This run uses the IHP SG13G2 PDK with a modified .lib file. The gates' delay, capacitance and power values were changed, so the results differ from those of the original IHP SG13G2. The other PDK files (.lef, .gds, wire RC) are unchanged.

### src/rtl/plab5_mcore_proc_resp_arb_secure_pkg.sv
// rtl/plab5_mcore_proc_resp_arb_secure_pkg.sv - security levels, counter width and response message sizing
package plab5_mcore_proc_resp_arb_secure_pkg;

  // Security level encodings shared by processor and response sources
  localparam logic SEC_LOW  = 1'b0;
  localparam logic SEC_HIGH = 1'b1;

  // Width of the saturating dropped-response counter
  localparam int DROP_CNT_NBITS = 8;

  // Memory response layout: {type, opaque, len, data}
  localparam int MEM_RESP_TYPE_NBITS = 3;
  localparam int MEM_RESP_LEN_NBITS  = 2;

  function automatic int mem_resp_msg_nbits(input int opaque_nbits, input int data_nbits);
    return MEM_RESP_TYPE_NBITS + opaque_nbits + MEM_RESP_LEN_NBITS + data_nbits;
  endfunction

  typedef enum logic {
    BUF_EMPTY = 1'b0,
    BUF_FULL  = 1'b1
  } buf_state_e;

endpackage

### src/rtl/plab5_mcore_rr_arb2.sv
// rtl/plab5_mcore_rr_arb2.sv - two-input round-robin arbiter with explicit advance
module plab5_mcore_rr_arb2 (
  input  logic       clk,
  input  logic       reset,
  input  logic [1:0] reqs,
  input  logic       advance,
  output logic [1:0] grants
);

  // ptr_q = 0 gives in0 priority, 1 gives in1 priority
  logic ptr_q;
  logic ptr_d;

  // Grant the prioritised requester, otherwise the other one if it requests
  always_comb begin
    grants = 2'b00;
    if (ptr_q == 1'b0) begin
      if (reqs[0])      grants = 2'b01;
      else if (reqs[1]) grants = 2'b10;
    end else begin
      if (reqs[1])      grants = 2'b10;
      else if (reqs[0]) grants = 2'b01;
    end
  end

  // After an accepted transfer, priority passes to the input that was not served
  always_comb begin
    ptr_d = ptr_q;
    if (advance) ptr_d = grants[0];
  end

  // Priority pointer register, in0 first out of reset
  always_ff @(posedge clk or negedge reset) begin
    if (!reset) ptr_q <= 1'b0;
    else        ptr_q <= ptr_d;
  end

endmodule

### src/rtl/plab5_mcore_proc_resp_arb_secure.sv
// rtl/plab5_mcore_proc_resp_arb_secure.sv - security-filtered response arbiter feeding the processor
module plab5_mcore_proc_resp_arb_secure
  import plab5_mcore_proc_resp_arb_secure_pkg::*;
#(
  parameter  int p_opaque_nbits = 8,
  parameter  int p_data_nbits   = 32,
  localparam int resp_nbits     = mem_resp_msg_nbits(p_opaque_nbits, p_data_nbits)
) (
  input  logic                      clk,
  input  logic                      reset,
  input  logic                      proc_sec_level,
  input  logic                      in0_val,
  output logic                      in0_rdy,
  input  logic [resp_nbits-1:0]     in0_msg,
  input  logic                      in0_sec_level,
  input  logic                      in1_val,
  output logic                      in1_rdy,
  input  logic [resp_nbits-1:0]     in1_msg,
  input  logic                      in1_sec_level,
  output logic                      proc_resp_val,
  input  logic                      proc_resp_rdy,
  output logic [resp_nbits-1:0]     proc_resp_msg,
  output logic [DROP_CNT_NBITS-1:0] drop_count
);

  buf_state_e                state_q, state_d;
  logic [resp_nbits-1:0]     msg_q, msg_d;
  logic                      sec_q, sec_d;
  logic [DROP_CNT_NBITS-1:0] drop_q, drop_d;

  logic [1:0]                grants;
  logic                      flush, proc_xfer, buf_free;
  logic                      sel_sec, in_drop, accept, load;
  logic [resp_nbits-1:0]     sel_msg;
  logic [1:0]                drop_inc;
  logic [DROP_CNT_NBITS:0]   drop_sum;

  plab5_mcore_rr_arb2 u_arb (
    .clk     (clk),
    .reset   (reset),
    .reqs    ({in1_val, in0_val}),
    .advance (accept),
    .grants  (grants)
  );

  // Output side: an entry above the current processor level is hidden and flushed
  always_comb begin
    flush         = (state_q == BUF_FULL) && (sec_q > proc_sec_level);
    proc_resp_val = (state_q == BUF_FULL) && !flush;
    proc_xfer     = proc_resp_val && proc_resp_rdy;
    buf_free      = (state_q == BUF_EMPTY) || proc_xfer || flush;
    proc_resp_msg = msg_q;
    drop_count    = drop_q;
  end

  // Input side: drops are always taken, deliveries only when the buffer frees up
  always_comb begin
    sel_sec = grants[1] ? in1_sec_level : in0_sec_level;
    sel_msg = grants[1] ? in1_msg : in0_msg;
    in_drop = (|grants) && (sel_sec > proc_sec_level);
    accept  = reset && (|grants) && (in_drop || buf_free);
    load    = accept && !in_drop;
    in0_rdy = accept && grants[0];
    in1_rdy = accept && grants[1];
  end

  // Buffer next state and saturating drop counter (in-drop and flush may add 2)
  always_comb begin
    state_d  = state_q;
    msg_d    = msg_q;
    sec_d    = sec_q;
    if (load) begin
      state_d = BUF_FULL;
      msg_d   = sel_msg;
      sec_d   = sel_sec;
    end else if (proc_xfer || flush) begin
      state_d = BUF_EMPTY;
      msg_d   = '0;
      sec_d   = SEC_LOW;
    end
    drop_inc = {1'b0, in_drop && accept} + {1'b0, flush};
    drop_sum = {1'b0, drop_q} + (DROP_CNT_NBITS+1)'(drop_inc);
    drop_d   = drop_sum[DROP_CNT_NBITS] ? '1 : drop_sum[DROP_CNT_NBITS-1:0];
  end

  // State registers; reset discards any held entry without counting it
  always_ff @(posedge clk or negedge reset) begin
    if (!reset) begin
      state_q <= BUF_EMPTY;
      msg_q   <= '0;
      sec_q   <= SEC_LOW;
      drop_q  <= '0;
    end else begin
      state_q <= state_d;
      msg_q   <= msg_d;
      sec_q   <= sec_d;
      drop_q  <= drop_d;
    end
  end

endmodule

### config.mk
export PLATFORM = ihp-sg13g2
export DESIGN_NAME = plab5_mcore_proc_resp_arb_secure
export DESIGN_NICKNAME = d
export VERILOG_FILES = /design/src/rtl/plab5_mcore_proc_resp_arb_secure_pkg.sv /design/src/rtl/plab5_mcore_rr_arb2.sv /design/src/rtl/plab5_mcore_proc_resp_arb_secure.sv
export SDC_FILE = /design/constraint.sdc
export NUM_CORES = 1
export LEC_CHECK = 0
export ABC_AREA = 1
export BUFFER_PORTS_ARGS = -buffer_cell sg13g2_buf_4
export CORE_MARGIN = 30
export CORE_UTILIZATION = 35
export CTS_BUF_LIST = sg13g2_buf_16
export DETAILED_ROUTE_END_ITERATION = 16
export GPL_TIMING_DRIVEN = 1
export LIB_FILES = /design/modified/sg13g2_stdcell_typ_1p20V_25C.lib
export PLACE_DENSITY = 0.71
export SYNTH_ARGS = -nofsm -noshare
export SYNTH_HDL_FRONTEND = slang
export SYNTH_SLANG_ARGS = --single-unit
### constraint.sdc
create_clock -name clk -period 2.15 [get_ports clk]
set_input_delay 0 -clock clk [delete_from_list [all_inputs] [get_ports clk]]
set_output_delay 0 -clock clk [all_outputs]
set_load 0.02 [all_outputs]
### ihp-sg13g2_excerpts/config.mk
# Excerpt of ihp-sg13g2/config.mk
# The design's config.mk overrides what is set with ?=.
export DONT_USE_CELLS += \
sg13g2_lgcp_1 \
sg13g2_sighold \
sg13g2_slgcp_1 \
sg13g2_dfrbp_2
export CORE_MARGIN ?= 17.5
export PLACE_DENSITY ?= 0.65
export MIN_ROUTING_LAYER    ?= Metal2
export MAX_ROUTING_LAYER    ?= Metal5
### ihp-sg13g2_excerpts/tech.lef
# Excerpt of ihp-sg13g2/lef/sg13g2_tech.lef
LAYER Metal1
  TYPE ROUTING ;
  DIRECTION HORIZONTAL ;
  PITCH 0.42 ;
  WIDTH 0.16 ;
END Metal1
LAYER Metal2
  TYPE ROUTING ;
  DIRECTION VERTICAL ;
  PITCH 0.48 ;
  WIDTH 0.20 ;
END Metal2
LAYER Metal3
  TYPE ROUTING ;
  DIRECTION HORIZONTAL ;
  PITCH 0.42 ;
  WIDTH 0.20 ;
END Metal3
LAYER Metal4
  TYPE ROUTING ;
  DIRECTION VERTICAL ;
  PITCH 0.48 ;
  WIDTH 0.20 ;
END Metal4
LAYER Metal5
  TYPE ROUTING ;
  DIRECTION HORIZONTAL ;
  PITCH 0.42 ;
  WIDTH 0.20 ;
END Metal5
# Excerpt of ihp-sg13g2/lef/sg13g2_stdcell.lef
SITE CoreSite
  CLASS CORE ;
  SIZE 0.48 BY 3.78 ;
END CoreSite
### ihp-sg13g2_excerpts/setRC.tcl
# Excerpt of ihp-sg13g2/setRC.tcl
# Resistance in kohm and capacitance in pF, per um of wire. Final timing uses extracted values instead.
set_layer_rc -layer Metal2 -resistance 2.53519E-03 -capacitance 1.69121E-04
set_layer_rc -layer Metal3 -resistance 1.54329E-03 -capacitance 1.82832E-04
set_layer_rc -layer Metal4 -resistance 6.31424E-04 -capacitance 1.66454E-04
set_layer_rc -layer Metal5 -resistance 6.84051E-04 -capacitance 8.57431E-05
set_wire_rc -signal -resistance 2.07259E-03 -capacitance 1.73072E-04
set_wire_rc -clock -resistance 2.48603E-03 -capacitance 1.44812E-04
### ihp-sg13g2_excerpts/modified/cells.lib
/* modified .lib (not the original values) */
/* An excerpt, not the whole library; the values are the modified ones that the flow read. Cells:
   for some kinds of gate, the type with the most instances after synthesis. It also covers part of
   the worst setup path after layout. Some of that path's arcs have their delay table, with only the
   index points near the path's slews and loads. Further tables are examples, with their first few
   index points only. Other cells, attributes and tables are omitted. */
/* /design/modified/sg13g2_stdcell_typ_1p20V_25C.lib (modified) */
library (sg13g2_stdcell_typ_1p20V_25C) {
  delay_model : table_lookup;
  capacitive_load_unit (1,pf);
  leakage_power_unit : "1pW";
  time_unit : "1ns";
  voltage_unit : "1V";
  nom_voltage : 1.2;
  power_lut_template (POWER_7x7ds1) {
    variable_1 : input_transition_time;
    variable_2 : total_output_net_capacitance;
  }
  lu_table_template (TIMING_DELAY_7x7ds1) {
    variable_1 : input_net_transition;
    variable_2 : total_output_net_capacitance;
  }
  power_lut_template (passive_POWER_7x1ds1) {
    variable_1 : input_transition_time;
  }
  cell (sg13g2_and2_1) {
    area : 9.072;
    cell_leakage_power : 50.9157;
    pin (X) {
      direction : "output";
      function : "(A*B)";
      timing () {
        related_pin : "A";
        timing_sense : positive_unate;
        timing_type : combinational;
        cell_fall (TIMING_DELAY_7x7ds1) {
          index_1 ("0.0186, 0.0966");
          index_2 ("0.001, 0.0234");
          values ( \
            "0.0349559, 0.0696248", \
            "0.0557613, 0.0912944" \
          );
        }
      }
    }
    pin (A) {
      direction : "input";
      capacitance : 0.00292394;
    }
    pin (B) {
      direction : "input";
      capacitance : 0.00291654;
    }
  }
  cell (sg13g2_buf_1) {
    area : 7.2576;
    cell_leakage_power : 71.7061;
    pin (X) {
      direction : "output";
      function : "A";
      timing () {
        related_pin : "A";
        timing_sense : positive_unate;
        timing_type : combinational;
        cell_rise (TIMING_DELAY_7x7ds1) {
          index_1 ("0.0186, 0.0966, 0.174");
          index_2 ("0.001, 0.0234, 0.039");
          values ( \
            "0.0427428, 0.0991709, 0.136646", \
            "0.0713579, 0.128336, 0.165872", \
            "0.0892577, 0.14687, 0.184335" \
          );
        }
      }
    }
    pin (A) {
      direction : "input";
      capacitance : 0.00178808;
    }
  }
  cell (sg13g2_dfrbpq_1) {
    area : 48.9888;
    cell_leakage_power : 265.468;
    pin (Q) {
      direction : "output";
      function : "IQ";
      timing () {
        related_pin : "CLK";
        timing_sense : non_unate;
        timing_type : rising_edge;
        cell_rise (TIMING_DELAY_7x7ds1) {
          index_1 ("0.0186, 0.0966, 0.174");
          index_2 ("0.001, 0.0234, 0.039");
          values ( \
            "0.0890978, 0.126287, 0.150977", \
            "0.110513, 0.14803, 0.172786", \
            "0.125145, 0.162593, 0.187342" \
          );
        }
      }
    }
    pin (CLK) {
      direction : "input";
      capacitance : 0.00293586;
      internal_power () {
        rise_power (passive_POWER_7x1ds1) {
          index_1 ("0.0186, 0.0966");
          values ( \
            "0.0157969, 0.0152445" \
          );
        }
      }
    }
    pin (D) {
      direction : "input";
      capacitance : 0.0015048;
    }
    pin (RESET_B) {
      direction : "input";
      capacitance : 0.00539186;
    }
    ff (IQ,IQN) {
      clear : "RESET_B'";
      clocked_on : "CLK";
      next_state : "D";
    }
  }
  cell (sg13g2_inv_1) {
    area : 5.4432;
    cell_leakage_power : 25.2013;
    pin (Y) {
      direction : "output";
      function : "!(A)";
    }
    pin (A) {
      direction : "input";
      capacitance : 0.00324022;
    }
  }
  cell (sg13g2_inv_2) {
    area : 7.2576;
    pin (Y) {
      direction : "output";
      function : "!(A)";
      timing () {
        related_pin : "A";
        timing_sense : negative_unate;
        timing_type : combinational;
        cell_fall (TIMING_DELAY_7x7ds1) {
          index_1 ("0.0186, 0.0966");
          index_2 ("0.001, 0.0468");
          values ( \
            "0.0174758, 0.0723836", \
            "0.0345603, 0.118421" \
          );
        }
      }
    }
    pin (A) {
      direction : "input";
      capacitance : 0.00641261;
    }
  }
  cell (sg13g2_nand3_1) {
    area : 9.072;
    cell_leakage_power : 54.9264;
    pin (Y) {
      direction : "output";
      function : "!(A*B*C)";
      timing () {
        related_pin : "A";
        timing_sense : negative_unate;
        timing_type : combinational;
        cell_fall (TIMING_DELAY_7x7ds1) {
          index_1 ("0.0186, 0.0966, 0.174");
          index_2 ("0.001, 0.0234, 0.039, 0.0648");
          values ( \
            "0.0320686, 0.131577, 0.199513, 0.311646", \
            "0.050677, 0.158469, 0.226792, 0.339192", \
            "0.0625122, 0.1842, 0.253875, 0.366486" \
          );
        }
      }
      internal_power () {
        related_pin : "C";
        rise_power (POWER_7x7ds1) {
          index_1 ("0.0186, 0.0966");
          index_2 ("0.001, 0.0234, 0.039");
          values ( \
            "0.00183941, 0.00184873, 0.00181775", \
            "0.00167336, 0.00176529, 0.00176075" \
          );
        }
      }
    }
    pin (A) {
      direction : "input";
      capacitance : 0.00325414;
    }
    pin (B) {
      direction : "input";
      capacitance : 0.00340072;
    }
    pin (C) {
      direction : "input";
      capacitance : 0.00336646;
    }
  }
  cell (sg13g2_nor2_1) {
    area : 7.2576;
    cell_leakage_power : 27.3648;
    pin (Y) {
      direction : "output";
      function : "!(A+B)";
    }
    pin (A) {
      direction : "input";
      capacitance : 0.00307109;
    }
    pin (B) {
      direction : "input";
      capacitance : 0.00294825;
    }
  }
  cell (sg13g2_nor2b_2) {
    area : 12.7008;
    pin (Y) {
      direction : "output";
      function : "!(A+!B_N)";
      timing () {
        related_pin : "A";
        timing_sense : negative_unate;
        timing_type : combinational;
        cell_rise (TIMING_DELAY_7x7ds1) {
          index_1 ("0.0966, 0.174, 0.3294");
          index_2 ("0.001, 0.0468");
          values ( \
            "0.0528445, 0.20831", \
            "0.0635543, 0.242897", \
            "0.0784359, 0.302474" \
          );
        }
      }
    }
    pin (A) {
      direction : "input";
      capacitance : 0.00572837;
    }
    pin (B_N) {
      direction : "input";
      capacitance : 0.00270727;
    }
  }
  cell (sg13g2_o21ai_1) {
    area : 9.072;
    cell_leakage_power : 86.1152;
    pin (Y) {
      direction : "output";
      function : "!((A1+A2)*B1)";
      timing () {
        related_pin : "A2";
        timing_sense : negative_unate;
        timing_type : combinational;
        cell_rise (TIMING_DELAY_7x7ds1) {
          index_1 ("0.0186, 0.0966, 0.174, 0.3294");
          index_2 ("0.001, 0.0234");
          values ( \
            "0.03626, 0.134146", \
            "0.0544964, 0.156235", \
            "0.067296, 0.177813", \
            "0.0857621, 0.217925" \
          );
        }
      }
      internal_power () {
        related_pin : "B1";
        rise_power (POWER_7x7ds1) {
          index_1 ("0.0186, 0.0966");
          index_2 ("0.001, 0.0234, 0.039");
          values ( \
            "0.00139817, 0.00182217, 0.00181587", \
            "0.00127155, 0.00162731, 0.00165948" \
          );
        }
      }
    }
    pin (A1) {
      direction : "input";
      capacitance : 0.00293325;
    }
    pin (A2) {
      direction : "input";
      capacitance : 0.00290632;
    }
    pin (B1) {
      direction : "input";
      capacitance : 0.00279238;
    }
  }
  cell (sg13g2_xnor2_1) {
    area : 14.5152;
    cell_leakage_power : 116.86;
    pin (Y) {
      direction : "output";
      function : "!(A^B)";
      timing () {
        related_pin : "A";
        timing_sense : non_unate;
        timing_type : combinational;
        cell_rise (TIMING_DELAY_7x7ds1) {
          index_1 ("0.0186, 0.0966, 0.174");
          index_2 ("0.001, 0.0234");
          values ( \
            "0.0505884, 0.173366", \
            "0.0762022, 0.203282", \
            "0.0921139, 0.229121" \
          );
        }
      }
    }
    pin (A) {
      direction : "input";
      capacitance : 0.00511583;
    }
    pin (B) {
      direction : "input";
      capacitance : 0.00463036;
    }
  }
}
(results with the modified .lib)
======== The excerpt's cells in the synthesized netlist ========
cells by type
  library cell                  count  area (um^2)
  o21ai_1                       103    934.4
  dfrbpq_1                      56     2743.4
  nand3_1                       50     453.6
  buf_1                         25     181.4
  inv_1                         14     76.2
  xnor2_1                       5      72.6
  nor2_1                        5      36.3
  and2_1                        4      36.3
  inv_2                         3      21.8
  nor2b_2                       1      12.7
  types not in the excerpt (6)  65     586.1
  all cells                     331    5154.7

======== Worst setup path after layout, arc by arc ========
With extracted wires. A load is pins plus wire; the timer also models wire resistance, so a delay can differ from the table's value at that load.
launch
  kind .................................... flip-flop to flip-flop
  launch clock arrival .................... 0.1270 ns
arcs
  library cell  arc       edges         input wire delay (ns)  input slew (ns)  fanout  load capacitance (pF)  cell delay (ns)
  dfrbpq_1      CLK to Q  rise to rise  0.0000                 0.0198           2       0.0127                 0.1088
  inv_2         A to Y    rise to fall  0.0001                 0.0344           2       0.0109                 0.0340
  nand2_2       A to Y    fall to rise  0.0000                 0.0247           2       0.0097                 0.0254
  nand3_1       A to Y    rise to fall  0.0001                 0.0245           1       0.0068                 0.0594
  nand2_2       A to Y    fall to rise  0.0000                 0.0570           3       0.0170                 0.0413
  nand3_1       A to Y    rise to fall  0.0003                 0.0387           2       0.0072                 0.0651
  and2_1        A to X    fall to fall  0.0000                 0.0606           2       0.0062                 0.0544
  o21ai_1       A2 to Y   fall to rise  0.0000                 0.0186           3       0.0200                 0.1193
  nand4_1       A to Y    rise to fall  0.0004                 0.1389           3       0.0163                 0.1647
  nor2b_2       A to Y    fall to rise  0.0001                 0.1571           2       0.0085                 0.0897
  nand3_1       A to Y    rise to fall  0.0001                 0.0751           7       0.0302                 0.1806
  o21ai_1       A2 to Y   fall to rise  0.0002                 0.1924           1       0.0055                 0.0920
end of the path
  data arrival time ....................... 1.1631 ns
  data required time ...................... 2.2035 ns
  slack ................................... 1.0404 ns

(results with the modified .lib)
==> impl_results.rst <==
.. list-table::
   :header-rows: 1

   * - Metric
     - Value
   * - Critical path arrival
     - between 1 and 1.5 ns
   * - DIE HEIGHT
     - approximately 180 um
   * - Simple-gate share of the synthesized area
     - 0.215
   * - Slowest cell on the critical path
     - sg13g2_nand3_1
   * - Post-CTS Resized
     - 0
   * - Final period util
     - 0.516
   * - Crit. Startpoint
     - u_arb.ptr_q$_DFFE_PN0P_
   * - Site row count
     - 32
   * - Pin count of the biggest net entering global routing
     - 9
   * - Clock Root Buffer
     - sg13g2_buf_16
   * - Horizontal extent of the die
     - ~180 um
   * - Power Density
     - just under 600 nW/um^2
   * - Worst Clk Skew
     - 0.00159 ns
   * - Clock-pin slew of the registers on the worst-case setup and hold paths
     - 0.02 ns
   * - Wire length per cell
     - about 29 um
   * - Worst Setup Path Type
     - reg2reg
   * - P&R area growth vs syn
     - 53.7%
   * - Maxcap violations
     - 0
   * - Count of nets left with antenna violations after detail routing
     - 0
   * - Actual slew at the worst max-slew pin
     - 0.216 ns
   * - Number of standard cells after synthesis
     - about 330
   * - Netlist area before placement
     - between 5000 and 6000 um^2
   * - Leakage power
     - around 270 nW
   * - Buffers & Inverters on Critical Path
     - 1
   * - Buffers on Ports
     - roughly 150
   * - Number of buffers on the longest clock path
     - 2
   * - Yosys warning total
     - 1
   * - Pre-Repair DR Iteration Count
     - 4
   * - Final hold violation count
     - 0
   * - Cells along the critical path
     - inv_2 -> nand2_2 -> nand3_1 -> nand2_2 -> nand3_1 -> and2_1 -> o21ai_1 -> nand4_1 -> nor2b_2 -> nand3_1 -> o21ai_1
   * - Clock latency of the later-clocked register in the worst-skew pair
     - roughly 0.13 ns
   * - Total inserted antenna cells
     - 0
   * - Number of nets produced by synthesis
     - ~430
   * - CORE AREA
     - between 10000 and 15000 um^2
   * - Post-layout minimum cycle time
     - about 1.1 ns
   * - Length in cells of the worst reg-to-reg path
     - 11
   * - Fraction of final layout cells with drive strength greater than 1
     - 0.334
   * - Area fraction in compound gates after synthesis
     - 0.181
   * - Worst VDD drop
     - 27.8 mV
   * - Result of the run
     - finished clean
   * - Initial core utilization
     - 0.352
   * - Clk sink count
     - 56
   * - Fraction of the yosys area taken by sequential cells
     - 0.532
   * - First-pass GRT wire length
     - around 22000 um
   * - Worst hold path type
     - in2async
   * - H-tree Lvls
     - 3
   * - Cell repeated most along the worst path
     - sg13g2_nand3_1
   * - CTS buffer count
     - 9
   * - Die Footprint
     - 32900 um^2
   * - Count of hold-fix buffers inserted at cts
     - 0
   * - Crit path required time
     - 2.20 ns
   * - Top library cells by usage in the layout, fill and taps aside
     - sg13g2_buf_4 (153), sg13g2_o21ai_1 (103), sg13g2_dfrbpq_1 (56)
   * - Area used by sequential logic in the layout
     - between 2000 and 3000 um^2
   * - Per-cell via count in the routed design
     - approximately 5.4
   * - Worst setup SP type
     - flip-flop
   * - Worst reg2reg startpoint
     - u_arb.ptr_q$_DFFE_PN0P_
   * - Worst-case register-to-register setup slack
     - between 1 and 1.5 ns
   * - Final wirelength
     - 14600 um
   * - TritonCTS clock tree
     - built
   * - Total half-perimeter wirelength after legalization and detailed placement
     - roughly 13000 um
   * - Maximum fanout count along the critical path
     - 7
   * - R2R Path End
     - drop_count[4]$_DFF_PN0_
   * - Number of remaining DRC errors
     - 0
   * - Number of antenna violations at the first check in global routing
     - 0
   * - Type of element capturing the critical path
     - flip-flop
   * - Unrepaired setup endpoints after global routing
     - false
   * - Slew headroom
     - 0.914
   * - Peak per-stage delay on the critical path
     - ~0.18 ns
   * - Number of distinct standard cells referenced by the synthesized netlist
     - 16
   * - Total GRT Usage
     - 0.0595
   * - Share of the synthesized netlist area taken by xor and xnor gates
     - 0.0141
   * - Starting DRC count in detailed routing
     - 79
   * - Total of flip-flops plus latches after synthesis
     - 56
   * - Fillcell total
     - between 800 and 900
   * - Final count of negative-setup-slack endpoints
     - 0
   * - # nets final
     - around 610
   * - Total number of vias
     - approximately 2.8k
   * - Number of max-fanout violations in the final report
     - 0
   * - Vias in the first global route
     - 2955
   * - Fin Hold WS
     - 0.0168 ns
   * - Mean instance size in the synthesized netlist
     - around 16 um^2
   * - Setup_tns
     - 0 ns
   * - Largest family of logic cells by synthesized area
     - simple AND/OR/NAND/NOR gates
   * - GP Congestion
     - between 0.5 and 0.6
   * - Boundary Pins
     - approximately 150
   * - Maximum clock frequency
     - about 0.9 GHz
   * - Grt ovf
     - 0
   * - N_taps
     - 0
   * - Max-slew violation count
     - 0
   * - Most common cell after layout, fill and taps aside
     - sg13g2_buf_4
   * - Multiplexer area fraction after synthesis
     - 0
   * - Total area of multi-input combinational cells
     - ~2100 um^2
   * - Post-CTS repair timing setup buffer count
     - 0
   * - Gate family responsible for the most delay along the worst path
     - simple AND/OR/NAND/NOR gates
==> stage by stage <==
step	setup slack [ns]	power [mW]	cells	instance area, um^2	util
after floorplan	1.25	3.03	331	5150	-
after global placement	1.08	3.64	503	7510	0.514
after detailed placement	1.03	3.66	503	7510	0.514
after CTS	1.02	4.70	512	7920	0.541
after global routing	0.846	4.82	512	7920	0.541
final	1.04	4.66	512	7920	0.541
==> area by class of cell <==
type	count	share of cell area
Timing Repair Buffer	197	0.321
Clock buffer	9	0.0515
Sequential cell	56	0.346
Inverter	18	0.0147
Multi-Input combinational cell	232	0.267
==> how the worst max path moves through the flow <==
stage,to,slack [ns],cells after the start
finish,drop_count[4]$_DFF_PN0_,1.04,11
global route,proc_resp_msg[19]$_DFFE_PN0P_,0.85,12
CTS,proc_resp_msg[19]$_DFFE_PN0P_,1.02,12
detailed placement,proc_resp_msg[19]$_DFFE_PN0P_,1.03,12
global placement,drop_count[3]$_DFF_PN0_,1.08,11
floorplan,drop_count[0]$_DFF_PN0_,1.25,12
==> report_power, final <==
group          internal (mW)  total [mW]  switching (mW)
logic                  0.542        1.01           0.470
registers               2.51        2.62           0.108
clock network          0.767        1.03           0.265
==> synthesized netlist by cell type, drive strengths merged <==
cell | n | area, um^2
o21ai | 103 | 934
buf | 25 | 181
nor2b | 1 | 12.7
inv | 18 | 116
xnor2 | 5 | 72.6
nand3 | 50 | 454
dfrbpq | 56 | 2740
nand2 | 15 | 120
nand2b | 47 | 426
and2 | 4 | 36.3
nor2 | 6 | 47.2
nand4 | 1 | 10.9
==> worst register-to-register path: cells and delay by family, from the launching register on <==
kind                   cells  stage delay [ns]
AO/OA/AOI/OAI              2             0.21
buffers and inverters      1             0.03
flip-flops                 1             0.11
AND/OR/NAND/NOR            8             0.69
==> flip-flops by register name, summed over array words and instances (netlist names) <==
| signal | cells |
|---|---|
| state_q | 1 |
| u_arb.ptr_q | 1 |
| proc_resp_msg | 45 |
| sec_q | 1 |
| drop_count | 8 |
==> layer usage <==
layer / global-route usage / vias up / wire [um]
Metal2: 0.148 / 1223 / 8000
Metal4: 0 / 2 / 58
Metal1: - / 1534 / -
Metal5: 0 / - / 6
Metal3: 0.0953 / 18 / 6560
==> cells by family (layout without fill, tap and decap cells) <==
group,after synthesis,in the layout
flops,56,56
xor+xnor,5,5
simple gates,124,124
compound gates,103,103
buf+inv,43,224
No activity file was read; power rests on OpenSTA's default activity.
